==> src/rtl/mips_run_ctrl.sv <==
// Run controller for the pipelined MIPS core: stretched core reset,
// RUN cycle counting, halt/self-loop detection, timeout and soft restart.
module mips_run_ctrl #(
  parameter int          RST_CYCLES  = 4,
  parameter int          CNT_W       = 32,
  parameter int          MAX_CYCLES  = 100000,
  parameter int          LOOP_THRESH = 3,
  parameter logic [31:0] HALT_INSTR  = 32'hFFFF_FFFF
) (
  input  logic             clk,
  input  logic             reset,
  input  logic             restart,
  input  logic [31:0]      pc,
  input  logic [31:0]      instr,
  input  logic             pc_valid,
  output logic             core_reset,
  output logic             running,
  output logic             done,
  output logic             timeout,
  output logic [31:0]      halt_pc,
  output logic [CNT_W-1:0] cycle_count
);

  localparam int HW = (RST_CYCLES > 1) ? $clog2(RST_CYCLES) : 1;
  localparam int RW = $clog2(LOOP_THRESH + 1);

  typedef enum logic [1:0] {
    S_HOLD,
    S_RUN,
    S_DONE,
    S_TOUT
  } state_t;

  state_t           r_state;
  logic [HW-1:0]    r_hold;
  logic [RW-1:0]    r_rep;
  logic [31:0]      r_last_pc;
  logic             r_last_v;
  logic             r_core_reset;
  logic             r_running;
  logic             r_done;
  logic             r_timeout;
  logic [31:0]      r_halt_pc;
  logic [CNT_W-1:0] r_cnt;

  logic             w_same;
  logic [RW-1:0]    w_rep_nxt;
  logic             w_halt;
  logic             w_tout;
  logic             w_hold_end;
  logic [CNT_W-1:0] w_cnt_inc;

  assign w_same     = r_last_v && (pc == r_last_pc);
  assign w_rep_nxt  = !w_same ? RW'(1) :
                      (r_rep >= RW'(LOOP_THRESH)) ? r_rep :
                      r_rep + 1'b1;
  assign w_halt     = pc_valid &&
                      ((instr == HALT_INSTR) ||
                       (w_rep_nxt >= RW'(LOOP_THRESH)));
  assign w_tout     = (r_cnt == CNT_W'(MAX_CYCLES - 1));
  assign w_hold_end = (r_hold == HW'(RST_CYCLES - 1));
  assign w_cnt_inc  = (&r_cnt) ? r_cnt : r_cnt + 1'b1;

  always_ff @(posedge clk or posedge reset) begin
    if (reset) begin
      r_state      <= S_HOLD;
      r_hold       <= '0;
      r_rep        <= '0;
      r_last_pc    <= '0;
      r_last_v     <= 1'b0;
      r_core_reset <= 1'b1;
      r_running    <= 1'b0;
      r_done       <= 1'b0;
      r_timeout    <= 1'b0;
      r_halt_pc    <= '0;
      r_cnt        <= '0;
    end else if (restart) begin
      r_state      <= S_HOLD;
      r_hold       <= '0;
      r_rep        <= '0;
      r_last_v     <= 1'b0;
      r_core_reset <= 1'b1;
      r_running    <= 1'b0;
      r_done       <= 1'b0;
      r_timeout    <= 1'b0;
      r_halt_pc    <= '0;
      r_cnt        <= '0;
    end else begin
      unique case (r_state)
        S_HOLD: begin
          r_hold <= r_hold + 1'b1;
          if (w_hold_end) begin
            r_state      <= S_RUN;
            r_core_reset <= 1'b0;
            r_running    <= 1'b1;
          end
        end
        S_RUN: begin
          r_cnt <= w_cnt_inc;
          // stalled fetches neither break nor extend a loop
          if (pc_valid) begin
            r_rep     <= w_rep_nxt;
            r_last_pc <= pc;
            r_last_v  <= 1'b1;
          end
          if (w_halt) begin
            r_state   <= S_DONE;
            r_done    <= 1'b1;
            r_halt_pc <= pc;
            r_running <= 1'b0;
          end else if (w_tout) begin
            r_state   <= S_TOUT;
            r_timeout <= 1'b1;
            r_running <= 1'b0;
          end
        end
        S_DONE, S_TOUT: begin
        end
        default: begin
        end
      endcase
    end
  end

  assign core_reset  = r_core_reset;
  assign running     = r_running;
  assign done        = r_done;
  assign timeout     = r_timeout;
  assign halt_pc     = r_halt_pc;
  assign cycle_count = r_cnt;

endmodule
==> config.mk <==
export PLATFORM = asap7
export DESIGN_NAME = mips_run_ctrl
export DESIGN_NICKNAME = d
export VERILOG_FILES = /design/src/rtl/mips_run_ctrl.sv
export SDC_FILE = /design/constraint.sdc
export NUM_CORES = 1
export LEC_CHECK = 0
export ABC_AREA = 1
export BUFFER_PORTS_ARGS = -buffer_cell BUFx2_ASAP7_75t_R
export CAP_MARGIN = 0
export CORE_MARGIN = 1.2
export CORE_UTILIZATION = 35
export CORNER = TC
export CTS_CLUSTER_DIAMETER = 50
export DETAILED_ROUTE_END_ITERATION = 12
export REMOVE_ABC_BUFFERS = 1
export SETUP_SLACK_MARGIN = 40.0
export SLEW_MARGIN = 20
export SYNTH_ARGS = -nofsm -noshare
export SYNTH_HDL_FRONTEND = slang
export SYNTH_SLANG_ARGS = --single-unit
==> constraint.sdc <==
# times in ps, capacitances in fF
create_clock -name clk -period 480 [get_ports clk]
set_clock_uncertainty 10 [all_clocks]
set_input_delay 96 -clock clk [delete_from_list [all_inputs] [get_ports clk]]
set_output_delay 96 -clock clk [all_outputs]
set_load 5 [all_outputs]
== After elaboration in Yosys (flattened, before gate mapping) ==
Index checks and enable logic that the tools add are counted.

* Bitwise gates (word level): 1
* Equal/unequal tests: 9
* Mux-type cells: 36
* Order comparisons: 2
* Reduce and logical (&&, ||, !) cells: 19
* $add $sub $neg: 3

{| class="wikitable"
|+ Operators with widths
! cell !! number
|-
| $mux W32 || 6
|-
| $add A32 B1 Y32 const B || 1
|-
| $eq A32 B17 Y1 const B || 1
|-
| $eq A32 B32 Y1 || 1
|-
| $eq A32 B32 Y1 const B || 1
|-
| $reduce_and A32 Y1 || 1
|-
| $mux W2 || 11
|-
| $mux W1 || 17
|-
| $reduce_bool A2 Y1 || 6
|-
| $reduce_and A3 Y1 || 3
|-
| $reduce_and A2 Y1 || 4
|-
| $add A2 B1 Y2 const B || 2
|-
| $ge A2 B2 Y1 const B || 2
|-
| $ne A2 B2 Y1 const B || 2
|-
| $ne A4 B4 Y1 const B || 1
|-
| $pmux W2 S2 || 1
|-
| $ne A3 B3 Y1 const B || 1
|-
| $reduce_bool A3 Y1 || 1
|-
| $eq A2 B1 Y1 const B || 1
|-
| $eq A2 B2 Y1 const B || 1
|-
| $logic_and A1 B1 Y1 || 2
|-
| $logic_not A2 Y1 || 1
|-
| $pmux W1 S2 || 1
|-
| $logic_or A1 B1 Y1 || 1
|-
| $not A1 Y1 || 1
|}

* Register bits: 107
* Output and inout port bits: 68

== Logic depth before layout (Yosys ltp) ==
Gate-level depths: netlist (run 1).

* Depth in word-level cells: 9
* Mapped depth: 12
* Mapped depth without buffers: 11

== Worst setup path after synthesis (run 1) ==
OpenSTA, ideal clock, no wires.

* Kind: flip-flop to flip-flop
* From: register r_cnt[10] (netlist: cycle_count[10])
* To: register r_cnt[10] (netlist: cycle_count[10])
* Arrival time: 337.1 ps
* Period minus slack after synthesis: 375.8 ps
* Data required time: 441.4 ps
* Path slack: 104.2 ps
* Stages on the path, launching flop included: 12
* Library setup time: 28.6 ps
* Cells stage by stage: DFFASRHQNx1 -> INVx1 -> NAND2x1 -> NOR2x1 -> NAND2x1 -> NOR3x2 -> NAND3x2 -> OAI21x1 -> INVx3 -> BUFx6f -> NAND2x1 -> OAI21x1

* Word-level cells in the longest chain between the ends: 4

{| class="wikitable"
|+ RTL lines
! element !! line !! text
|-
| start: declaration || 44 || <nowiki>logic [CNT_W-1:0] r_cnt;</nowiki>
|-
| start signal: assignment || 99 || <nowiki>r_cnt <= w_cnt_inc;</nowiki>
|-
| $add A32 B1 Y32 || 62 || <nowiki>assign w_cnt_inc = (&r_cnt) ? r_cnt : r_cnt + 1'b1;</nowiki>
|-
| $mux W32 || 62 ||
|-
| $mux W32 || 89 || <nowiki>unique case (r_state)</nowiki>
|-
| $mux W32 || 77 || <nowiki>end else if (restart) begin</nowiki>
|}

Several ways; a longest one is shown, not always the timed one. The select of a mux whose other input is x is not followed.
A chain may end at the register's enable or synchronous reset.

== Final worst setup path (run 1) ==
* From: register r_cnt[1] (netlist: cycle_count[1])
* To: register r_cnt[12] (netlist: cycle_count[12])

The elaborated chain is that of the path after synthesis.

==> results.rst, run 1 <==
.. list-table::
   :header-rows: 1

   * - Metric
     - Value
   * - Run status
     - completed
   * - Final estimated routing congestion in global placement
     - 0.523
   * - Routed length per placed instance
     - 1.90 um
   * - Average via count per standard cell
     - 6.25
   * - Total clock sinks
     - 107
   * - Biggest area contributors in the synthesized netlist
     - DFFASRHQNx1 (45%), NOR2x1 (7.0%), INVx1 (5.7%), AO21x1 (5.6%), OAI22x1 (5.5%)
   * - Type of the tightest min-delay check
     - primary input to async pin
   * - Detailed Place HPWL
     - 1.43 mm
   * - First-pass GRT wire length
     - 3.04 mm
   * - CTS tree
     - done
   * - Synthesis-to-finish area growth
     - 22.4%
   * - Worst Tran Pin Value
     - 146 ps
   * - Yosys reg bits
     - 107
   * - Top-Level Pins
     - 136
   * - Leakage power total
     - 76.6 nW
   * - Yosys Warn Count
     - 1
   * - Fin area
     - 110 um2
   * - Period utilization
     - 86.1%
   * - Antenna Cells
     - 0
   * - Cell types with the highest counts after synthesis
     - INVx1 (117), DFFASRHQNx1 (107), NOR2x1 (72), AO21x1 (58), NAND2x1 (52)
   * - Post-CTS repair timing setup buffer count
     - 0
   * - Largest stage delay, worst path
     - 82 ps
   * - Final core utilization
     - 44.1%
   * - M4 wirelength from detailed routing
     - 153 um
   * - Placeable Area
     - 250 um2
   * - Proportion of register bits with asynchronous set or reset after synthesis
     - 100%
   * - Max Cap Viol
     - 0
   * - Post-synthesis cell type with the largest combined area
     - DFFASRHQNx1
   * - Instance area at placement
     - 107 um2
   * - Sum of negative setup slack
     - 0 ps
   * - Netlist area before placement
     - 90.2 um2
   * - Standard-cell row count
     - 58
   * - Floorplan die area
     - 341 um2
   * - Count of filler cells inserted in the layout
     - 1331
   * - Starting Density
     - 36.0%
   * - Vias in the first global route
     - 5972
   * - RSZ-0062 raised after global routing
     - false
   * - Maximum root-to-sink buffer count
     - 2
   * - Portion of synthesized cell area occupied by the leading cell type
     - 45.0%
   * - Total length of routed M3 wires
     - 874 um
   * - Overall track demand over capacity in global routing
     - 6.81%
   * - Sum of overflow across all layers after global routing
     - 0
   * - Width of the chip
     - 18.5 um
   * - Setup violations, final
     - 0
   * - Count of cell types in the netlist
     - 32
   * - Number of hold-repair buffers added at the cts stage
     - 0
   * - Iteration-0 DRC count of the detailed router
     - 123
   * - Final Hold Slack
     - 23.6 ps
   * - H-tree depth
     - 3
   * - Remaining design rule violation count
     - 0
   * - Final-report max-slew violation count
     - 0
   * - Count of antenna-violating nets left after detailed routing
     - 0
   * - Part of the Yosys area used for sequential elements
     - 45.0%
   * - Number of cells upsized or downsized after cts
     - 0
   * - Critical Path AT
     - 470 ps
   * - Fin nets
     - 945
   * - Count of final hold-check violations
     - 0
   * - Synth Area per Inst
     - 0.141 um2
   * - Pin count of the biggest net entering global routing
     - 66
   * - Crit-path most repeated cell
     - NAND3x2
   * - Maximum vdd drop
     - 0.00232 V
   * - Power density relative to cell area
     - 5700 nW/um2
   * - Setup crit end kind
     - register
   * - Die extent in y
     - 18.5 um
   * - Total clock buffers created by CTS
     - 9
   * - Post-layout minimum cycle time
     - 413 ps
   * - Via Count
     - 6242
   * - Top achievable clock speed
     - 2.42 GHz
   * - Worst Setup Path Type
     - register to register
   * - Sum of routed wire segments on M2
     - 789 um
   * - Kind of start point of the critical path
     - register
   * - CP max-delay cell
     - DFFASRHQNx1
   * - First-pass iteration count of the detailed router
     - 3
   * - Buffer cell driving the clock tree root
     - BUFx4
   * - Data required time of the critical path
     - 537 ps
   * - Post-Synthesis Cells
     - 638
   * - Count leader, synth
     - INVx1
   * - Clk slew on worst S/H paths
     - 41 ps
   * - Share of post-route cells with drive strength above 1
     - 26.2%
   * - Number of buffers added on ports
     - 135
   * - Top_reg_cell synth
     - DFFASRHQNx1
   * - Highest net fanout along the worst path
     - 32
   * - Total Wirelength
     - 1.90 mm
   * - Worst path cell trace
     - OR4x2 > NOR2x2 > NAND3x2 > NOR3x2 > NAND3x2 > OAI21x1 > BUFx3 > NOR2x1 > AO21x1
   * - Worst rel slew slack
     - 54.2%
   * - Worst-Skew Late Latency
     - 74 ps
[through the flow]
stage               std cells  setup WS (ps)  power (mW)
finish                    998           66.5       0.629
global route              998           45.7       0.654
CTS                       998           66.8       0.634
detailed placement        982           70.9       0.470
global placement          982           76.9       0.469
floorplan                 720           -171       0.433
[power breakdown]
group          switching [mW]  internal, mW
clock network           0.116        0.0502
registers              0.0319         0.226
logic                   0.101         0.104
total                   0.249         0.380
[layout by cell type (no fill, tap or decap), types with 2 or more instances in the layout]
master | synthesis | routed
INVx2 | 2 | 2
AND4x1 | 15 | 15
XNOR2x2 | 16 | 16
TIEHIx1 | 1 | 107
BUFx6f | 1 | 2
OAI22x1 | 34 | 34
INVx1 | 117 | 116
BUFx2 | 19 | 135
INVx3 | 1 | 2
DFFASRHQNx1 | 107 | 107
OA21x2 | 6 | 6
OR5x1 | 2 | 2
CKINVDCx6p67 | 0 | 2
OR4x1 | 5 | 5
AND3x1 | 15 | 15
AOI21x1 | 10 | 10
OAI21x1 | 31 | 31
NOR2x1 | 72 | 72
CKINVDCx10 | 0 | 2
AND5x1 | 2 | 2
NOR3x1 | 6 | 6
AND2x2 | 9 | 9
OR3x1 | 10 | 10
XOR2x2 | 29 | 29
BUFx3 | 4 | 9
AO21x1 | 58 | 58
NAND3x1 | 7 | 7
BUFx4 | 0 | 9
NAND2x1 | 52 | 52
NAND3x2 | 2 | 2
[critical path: cells and delay by family, from the launching register on]
kind	cells	cell delay, ps
AO/OA/AOI/OAI	2	50
buffers and inverters	1	66
flip-flops	1	82
AND/OR/NAND/NOR	6	193
[kinds of logic after synthesis]
family	Yosys count	share of synthesized area [%]
and+or+nand+nor	200	21.7
buffers and inverters	144	7.97
AOI/OAI and AO/OA	141	17.4
DFF	107	45.0
xor gates and xnor gates	45	8.00
other	1	0.0485
[state kept, by name (all words and copies together) (netlist names)]
signal	cells
r_last_pc	32
r_state	2
done	1
cycle_count	32
timeout	1
core_reset	1
running	1
r_rep	2
r_hold	2
halt_pc	32
r_last_v	1
[final cells by class]
cell class                 count  area (um2)  share of cell area, %
inverter                     120        5.34                   4.83
clock inverter                 7        2.22                   2.01
timing repair buffer         146        10.9                   9.89
clock buffer                   9       0.919                  0.832
tap                          116        3.38                   3.06
tie                          107        4.68                   4.24
multi-input combinational    386        42.4                   38.4
sequential                   107        40.6                   36.7
[metal layers]
layer | GRT usage (%) | share of wire, % | vias to the layer above
M7 | 0 | 0 | -
M6 | 0 | 0 | 0
M5 | 2.19 | 4.3 | 0
M4 | 2.72 | 8.1 | 85
M3 | 12.8 | 46 | 285
M2 | 15.9 | 42 | 3459
M1 | - | - | 2413
[path summary, 6_finish.rpt]
path | start | endpoint | slack, ps | cells past startpoint
worst max-delay path | cycle_count[1]$_DFFE_PP0P_ | cycle_count[12]$_DFFE_PP0P_ | 67 | 9
worst min-delay path | reset | halt_pc[25]$_DFFE_PP0P_ | 24 | 2
min in group clk | pc[14] | halt_pc[14]$_DFFE_PP0P_ | 26 | 3
worst max register to register | cycle_count[1]$_DFFE_PP0P_ | cycle_count[12]$_DFFE_PP0P_ | 67 | 9
worst min register to register | halt_pc[18]$_DFFE_PP0P_ | halt_pc[18]$_DFFE_PP0P_ | 44 | 1
max in group asynchronous | reset | halt_pc[13]$_DFFE_PP0P_ | 321 | 3
(Power assumes the default switching activity.)
==> inputs of run 2 (changes only) <==
--- a/config.mk
+++ b/config.mk
@@ -7,12 +7,12 @@
 export LEC_CHECK = 0
 export ABC_AREA = 1
 export BUFFER_PORTS_ARGS = -buffer_cell BUFx2_ASAP7_75t_R
-export CAP_MARGIN = 0
 export CORE_MARGIN = 1.2
 export CORE_UTILIZATION = 35
 export CORNER = TC
 export CTS_CLUSTER_DIAMETER = 50
 export DETAILED_ROUTE_END_ITERATION = 12
+export PLACE_DENSITY = 0.59
 export REMOVE_ABC_BUFFERS = 1
 export SETUP_SLACK_MARGIN = 40.0
 export SLEW_MARGIN = 20
==> constraint.sdc (replaced) <==
# times in ps, capacitances in fF
create_clock -name clk -period 360 [get_ports clk]
set_clock_uncertainty 10 [all_clocks]
set_input_delay 72 -clock clk [delete_from_list [all_inputs] [get_ports clk]]
set_output_delay 72 -clock clk [all_outputs]
set_load 5 [all_outputs]
==> run 2 against run 1 <==
Effect of this change: final cell count is 6.6% higher; register-to-register slack got worse by 36 ps; via count rose by 6.6%; highest routed layer unchanged; sequential share of layout area shrank 2.7 points; non-clock buffer count grew 63; sequential power up 32%; setup slack worse by 36 ps; global-route usage up 0.31 points; critical path depth is 3 higher; flip-flop and latch count did not move; critical endpoint is now halt_pc[12]$_DFFE_PP0P_; count of clock-buffer cells in the layout rose by 1.
==> results.rst, run 2 (same netlist as run 1, synthesis figures left out) <==
.. list-table::
   :header-rows: 1

   * - Metric
     - Value
   * - Via Count
     - 6655
   * - Total clock sinks
     - 107
   * - CTS tree
     - done
   * - Power density relative to cell area
     - 7380 nW/um2
   * - Capture point of the worst reg-to-reg path
     - halt_pc[12]$_DFFE_PP0P_
   * - Cell count after placement
     - 1001
   * - Final core utilization
     - 47.6%
   * - Overall track demand over capacity in global routing
     - 7.13%
   * - Worst rel slew slack
     - 50.6%
   * - Instance area at placement
     - 109 um2
   * - RSZ-0062 raised after global routing
     - true
   * - Count of filler cells inserted in the layout
     - 1388
   * - Clk slew on worst S/H paths
     - 37 ps
   * - Setup crit end kind
     - register
   * - Standard-cell row count
     - 58
   * - R2R depth
     - 12
   * - Register area
     - 40.6 um2
   * - Vias in the first global route
     - 6277
   * - Most common cell after layout, fill and taps aside
     - BUFx2
   * - Fin area
     - 119 um2
   * - Synthesis-to-finish area growth
     - 32.2%
   * - Maximum root-to-sink buffer count
     - 2
   * - Max Cap Viol
     - 0
   * - Iteration-0 DRC count of the detailed router
     - 101
   * - Number of buffers added on ports
     - 135
   * - Setup violations, final
     - 0
   * - Crit-path most repeated cell
     - NAND2x1
   * - Maximum vdd drop
     - 0.00301 V
   * - First-pass GRT wire length
     - 3.17 mm
   * - Top-Level Pins
     - 136
   * - Routed length per placed instance
     - 1.93 um
   * - Remaining design rule violation count
     - 0
   * - Number of cells on the worst hold path
     - 3
   * - Worst Setup Path Type
     - register to register
   * - Part of the power in the clock network
     - 24.5%
   * - Type of the tightest min-delay check
     - primary input to register
   * - Psw
     - 0.335 mW
   * - Worst-Skew Late Latency
     - 71 ps
   * - Highest net fanout along the worst path
     - 5
   * - Critical R2R Launch
     - r_last_pc[31]$_DFFE_PP0P_
   * - First-pass iteration count of the detailed router
     - 4
   * - Sequential Power Share
     - 38.6%
   * - Endpoint of the worst hold-timing path
     - halt_pc[18]$_DFFE_PP0P_
   * - Starting Density
     - 36.0%
   * - Internal power
     - 0.546 mW
   * - Data required time of the critical path
     - 401 ps
   * - Pin count of the biggest net entering global routing
     - 68
   * - Top achievable clock speed
     - 3.03 GHz
   * - Floorplan die area
     - 341 um2
   * - Switching power share of the total
     - 38.0%
   * - Total area of multi-input combinational cells
     - 43.9 um2
   * - Antenna Cells
     - 0
   * - Largest stage delay, worst path
     - 72 ps
   * - Commonest non-fill, non-tap cells in the layout
     - BUFx2 (134), INVx1 (111), DFFASRHQNx1 (107), TIEHIx1 (107), NOR2x1 (65)
   * - Sum of overflow across all layers after global routing
     - 0
   * - Buffer cell driving the clock tree root
     - BUFx4
   * - Count of antenna-violating nets left after detailed routing
     - 0
   * - Average via count per standard cell
     - 6.25
   * - Final Hold Slack
     - 7.18 ps
   * - Pre-CTS setup slack
     - -3.07 ps
   * - Period utilization
     - 91.6%
   * - Count of final hold-check violations
     - 0
   * - Share of post-route cells with drive strength above 1
     - 34.4%
   * - Total clock buffers created by CTS
     - 9
   * - Worst path cell trace
     - XOR2x2 > NAND3x1 > NOR2x1 > NAND2x1 > NOR2x1 > NAND2x1 > OAI21x1 > NAND2x1 > AOI21x1 > BUFx6f > BUFx6f > OAI22x1
   * - Final estimated routing congestion in global placement
     - 0.517
   * - Worst Tran Pin Value
     - 158 ps
   * - Placeable Area
     - 250 um2
   * - Kind of start point of the critical path
     - register
   * - Sum of negative setup slack
     - 0 ps
   * - Final-report max-slew violation count
     - 0
   * - Total Wirelength
     - 2.05 mm
   * - Slack of the critical path
     - 30.3 ps
   * - Leakage power total
     - 95.0 nW
   * - Comb pwr share
     - 36.9%
   * - Post-layout minimum cycle time
     - 330 ps
   * - Run status
     - completed
   * - Die extent in y
     - 18.5 um
   * - Detailed Place HPWL
     - 1.46 mm
   * - Critical Path AT
     - 371 ps
   * - Fin nets
     - 1011
   * - H-tree depth
     - 3
   * - Worst R2R Setup Slack
     - 30 ps
   * - CP max-delay cell
     - DFFASRHQNx1
   * - Width of the chip
     - 18.5 um
   * - Post-Layout Cell Count
     - 1064
   * - Hold Path Origin
     - pc[18]
   * - Overall power of the completed layout
     - 0.881 mW
==> run 2: what timing repair did <==
| action | 4_1_cts | 5_1_grt |
|---|---|---|
| setup buffers | 21 | 14 |
| gates resized for setup | 33 | 48 |
| hold buffers | 0 | 0 |
| cloned | 5 | 7 |
| endpoints found under the setup margin | 66 | 66 |
| pin swaps | 13 | 18 |
==> run 2: how the worst max path moves through the flow <==
stage / start / to / slack, ps / cells after the start
CTS: r_last_pc[31]$_DFFE_PP0P_ / halt_pc[21]$_DFFE_PP0P_ / 30 / 12
floorplan: r_state[1]$_DFFE_PP0P_ / done$_DFFE_PP0P_ / -289 / 5
global route: cycle_count[2]$_DFFE_PP0P_ / cycle_count[7]$_DFFE_PP0P_ / 20 / 10
global placement: pc[28] / done$_DFFE_PP0P_ / 0.9 / 12
finish: r_last_pc[31]$_DFFE_PP0P_ / halt_pc[12]$_DFFE_PP0P_ / 30 / 12
detailed placement: cycle_count[3]$_DFFE_PP0P_ / cycle_count[21]$_DFFE_PP0P_ / -3 / 9
==> run 2: worst max-delay path, delay by kind of cell (launching register included) <==
kind / cells / cell delay (ps)
simple gates: 6 / 96
buf+inv: 2 / 49
compound gates: 3 / 47
flops: 1 / 72
xor+xnor: 1 / 33
==> run 2: layout make-up <==
cell class,instances,share of cell area [%]
clock buffer,10,0.941
clock inverter,6,1.04
inverter,120,4.63
multi-input combinational,386,36.8
sequential,107,34.0
tap,116,2.84
tie,107,3.92
timing repair buffer,209,15.6
timing repair inverter,3,0.293
==> run 2: routing by layer <==
metal | track usage [%] | wire (um)
M5 | 2.03 | 75
M7 | 0 | 0
M3 | 14.3 | 997
M4 | 2.36 | 171
M2 | 16.2 | 807
M6 | 0 | 0
==> run 2: power groups by stage <==
stage | Clock (mW) | Sequential, mW | Combinational, mW
floorplan | 0 | 0.351 | 0.225
detailed placement | 0 | 0.350 | 0.283
global route | 0.229 | 0.344 | 0.342
CTS | 0.220 | 0.340 | 0.306
global placement | 0 | 0.349 | 0.281
finish | 0.215 | 0.340 | 0.325
==> inputs of run 3 (changes only) <==
--- a/config.mk
+++ b/config.mk
@@ -11,10 +11,13 @@
 export CORE_UTILIZATION = 35
 export CORNER = TC
 export CTS_CLUSTER_DIAMETER = 50
+export CTS_CLUSTER_SIZE = 30
 export DETAILED_ROUTE_END_ITERATION = 12
 export PLACE_DENSITY = 0.59
+export RECOVER_POWER = 100
 export REMOVE_ABC_BUFFERS = 1
 export SETUP_SLACK_MARGIN = 40.0
+export SKIP_LAST_GASP = 1
 export SLEW_MARGIN = 20
 export SYNTH_ARGS = -nofsm -noshare
 export SYNTH_HDL_FRONTEND = slang
==> run 3 against run 2 <==
Effect of this change: the run now ends with max-slew violations unresolved; setup slack worse by 7.4 ps; fmax is 2.2% lower; register-to-register slack worse by 7 ps; sequential power hardly changed; sequential share of layout area is 0.43 points higher; total power is 0.83% lower; routed wire length is 0.44% higher.
==> results.rst, run 3 (same netlist as run 1, synthesis figures left out) <==
.. list-table::
   :header-rows: 1

   * - Metric
     - Value
   * - Run status
     - finished, violations left
   * - Violations in the final reports
     - max-slew violations
   * - First-pass iteration count of the detailed router
     - 4
   * - Placeable Area
     - 250 um2
   * - Iteration-0 DRC count of the detailed router
     - 103
   * - H-tree depth
     - 3
   * - Period utilization
     - 93.6%
   * - Critical Path AT
     - 378 ps
   * - Type of the tightest min-delay check
     - primary input to register
   * - Share of post-route cells with drive strength above 1
     - 32.8%
   * - Sum of overflow across all layers after global routing
     - 0
   * - Floorplan die area
     - 341 um2
   * - Part of the power in the clock network
     - 24.7%
   * - Top achievable clock speed
     - 2.97 GHz
   * - Total Wirelength
     - 2.06 mm
   * - First-pass GRT wire length
     - 3.17 mm
   * - Width of the chip
     - 18.5 um
   * - Sequential Power Share
     - 38.9%
   * - Count of final hold-check violations
     - 0
   * - Worst Tran Pin Value
     - 391 ps
   * - Comb pwr share
     - 36.4%
   * - Maximum vdd drop
     - 0.00299 V
   * - Worst Setup Path Type
     - register to register
   * - Total clock buffers created by CTS
     - 9
   * - Post-Layout Cell Count
     - 1064
   * - Worst rel slew slack
     - -22.2%
   * - Sum of negative setup slack
     - 0 ps
   * - Register area
     - 40.6 um2
   * - Leakage power total
     - 92.2 nW
   * - RSZ-0062 raised after global routing
     - true
   * - Post-layout minimum cycle time
     - 337 ps
   * - Overall track demand over capacity in global routing
     - 7.13%
   * - Vias in the first global route
     - 6277
   * - Starting Density
     - 36.0%
   * - Synthesis-to-finish area growth
     - 30.5%
   * - Commonest non-fill, non-tap cells in the layout
     - BUFx2 (152), INVx1 (116), DFFASRHQNx1 (107), TIEHIx1 (107), NOR2x1 (69)
   * - Setup violations, final
     - 0
   * - Pin count of the biggest net entering global routing
     - 68
   * - Detailed Place HPWL
     - 1.46 mm
   * - CTS tree
     - done
   * - Data required time of the critical path
     - 401 ps
   * - Final core utilization
     - 47.0%
   * - Power density relative to cell area
     - 7420 nW/um2
   * - Fin area
     - 118 um2
   * - Total area of multi-input combinational cells
     - 43.1 um2
   * - Kind of start point of the critical path
     - register
   * - Setup crit end kind
     - register
   * - Number of buffers added on ports
     - 135
   * - Worst-Skew Late Latency
     - 71 ps
   * - Average via count per standard cell
     - 6.21
   * - Final estimated routing congestion in global placement
     - 0.517
   * - Switching power share of the total
     - 37.9%
   * - Buffer cell driving the clock tree root
     - BUFx4
   * - Instance area at placement
     - 109 um2
   * - Count of antenna-violating nets left after detailed routing
     - 0
   * - Internal power
     - 0.542 mW
   * - Clk slew on worst S/H paths
     - 37 ps
   * - Number of hold-repair buffers added at the cts stage
     - 0
   * - Standard-cell row count
     - 58
   * - Die extent in y
     - 18.5 um
   * - Slack of the critical path
     - 23.0 ps
   * - Maximum root-to-sink buffer count
     - 2
   * - Max Cap Viol
     - 0
   * - Final-report max-slew violation count
     - 44
   * - Highest net fanout along the worst path
     - 5
   * - Routed length per placed instance
     - 1.94 um
   * - Most common cell after layout, fill and taps aside
     - BUFx2
   * - Antenna Cells
     - 0
   * - Top-Level Pins
     - 136
   * - Psw
     - 0.331 mW
   * - Total clock sinks
     - 107
   * - Cell count after placement
     - 1001
   * - Fin nets
     - 1011
   * - Remaining design rule violation count
     - 0
   * - Via Count
     - 6608
   * - Count of filler cells inserted in the layout
     - 1407
   * - Pre-CTS setup slack
     - -3.07 ps
==> run 3: cell type report <==
cell class,instances,share of cell area [%]
clock inverter,6,1.05
multi-input combinational,386,36.6
tap,116,2.87
clock buffer,10,0.953
timing repair buffer,209,15.3
sequential,107,34.4
timing repair inverter,3,0.173
tie,107,3.97
inverter,120,4.62
==> run 3: final timing paths <==
path,start,end,slack [ps],cells past startpoint
max,r_last_pc[31]$_DFFE_PP0P_,halt_pc[12]$_DFFE_PP0P_,23,12
min,pc[18],halt_pc[18]$_DFFE_PP0P_,7,3
max reg2reg,r_last_pc[31]$_DFFE_PP0P_,halt_pc[12]$_DFFE_PP0P_,23,12
min reg2reg,halt_pc[25]$_DFFE_PP0P_,halt_pc[25]$_DFFE_PP0P_,44,1
max in group asynchronous,reset,r_last_pc[20]$_DFFE_PP0P_,91,3
min in group asynchronous,reset,r_last_pc[4]$_DFFE_PP0P_,89,2
==> run 3: what timing repair did <==
item                       in CTS  in global routing
gates resized for setup        33                 48
setup endpoints to repair      66                 66
gates cloned                    5                  7
setup buffers                  21                 14
pin swaps                      13                 18
==> run 3: worst max-delay path, stage by stage, from the launching register on <==
cell and delay, ps:
DFFASRHQNx1 72, XOR2x2 33, NAND3x1 16, NOR2x1 16, NAND2x1 18, NOR2x1 14, NAND2x1 17, OAI21x1 15
NAND2x1 15, AOI21x1 18, BUFx2 34, BUFx6f 25, OAI22x1 12
==> run 3: metrics by stage <==
step	total power, mW	hold slack (ps)
global route	0.906	2.08
floorplan	0.577	44.0
detailed placement	0.633	45.7
CTS	0.866	4.71
global placement	0.631	45.3
finish	0.873	7.05
==> run 3: layer usage <==
metal,share of wire [%],vias to the layer above,track usage [%],wire [um]
M7,0,-,0,0
M6,0,0,0,0
M5,3.6,0,2.03,74
M4,8.0,85,2.36,165
M3,49,338,14.3,1010
M2,40,3638,16.2,814
M1,-,2547,-,-
==> run 3: power groups by stage <==
stage / sequential [mW] / clock [mW] / combinational, mW
2_1_floorplan: 0.351 / 0 / 0.225
5_1_grt: 0.344 / 0.229 / 0.334
4_1_cts: 0.340 / 0.220 / 0.306
3_3_place_gp: 0.349 / 0 / 0.281
3_5_place_dp: 0.350 / 0 / 0.283
6_report: 0.340 / 0.216 / 0.318
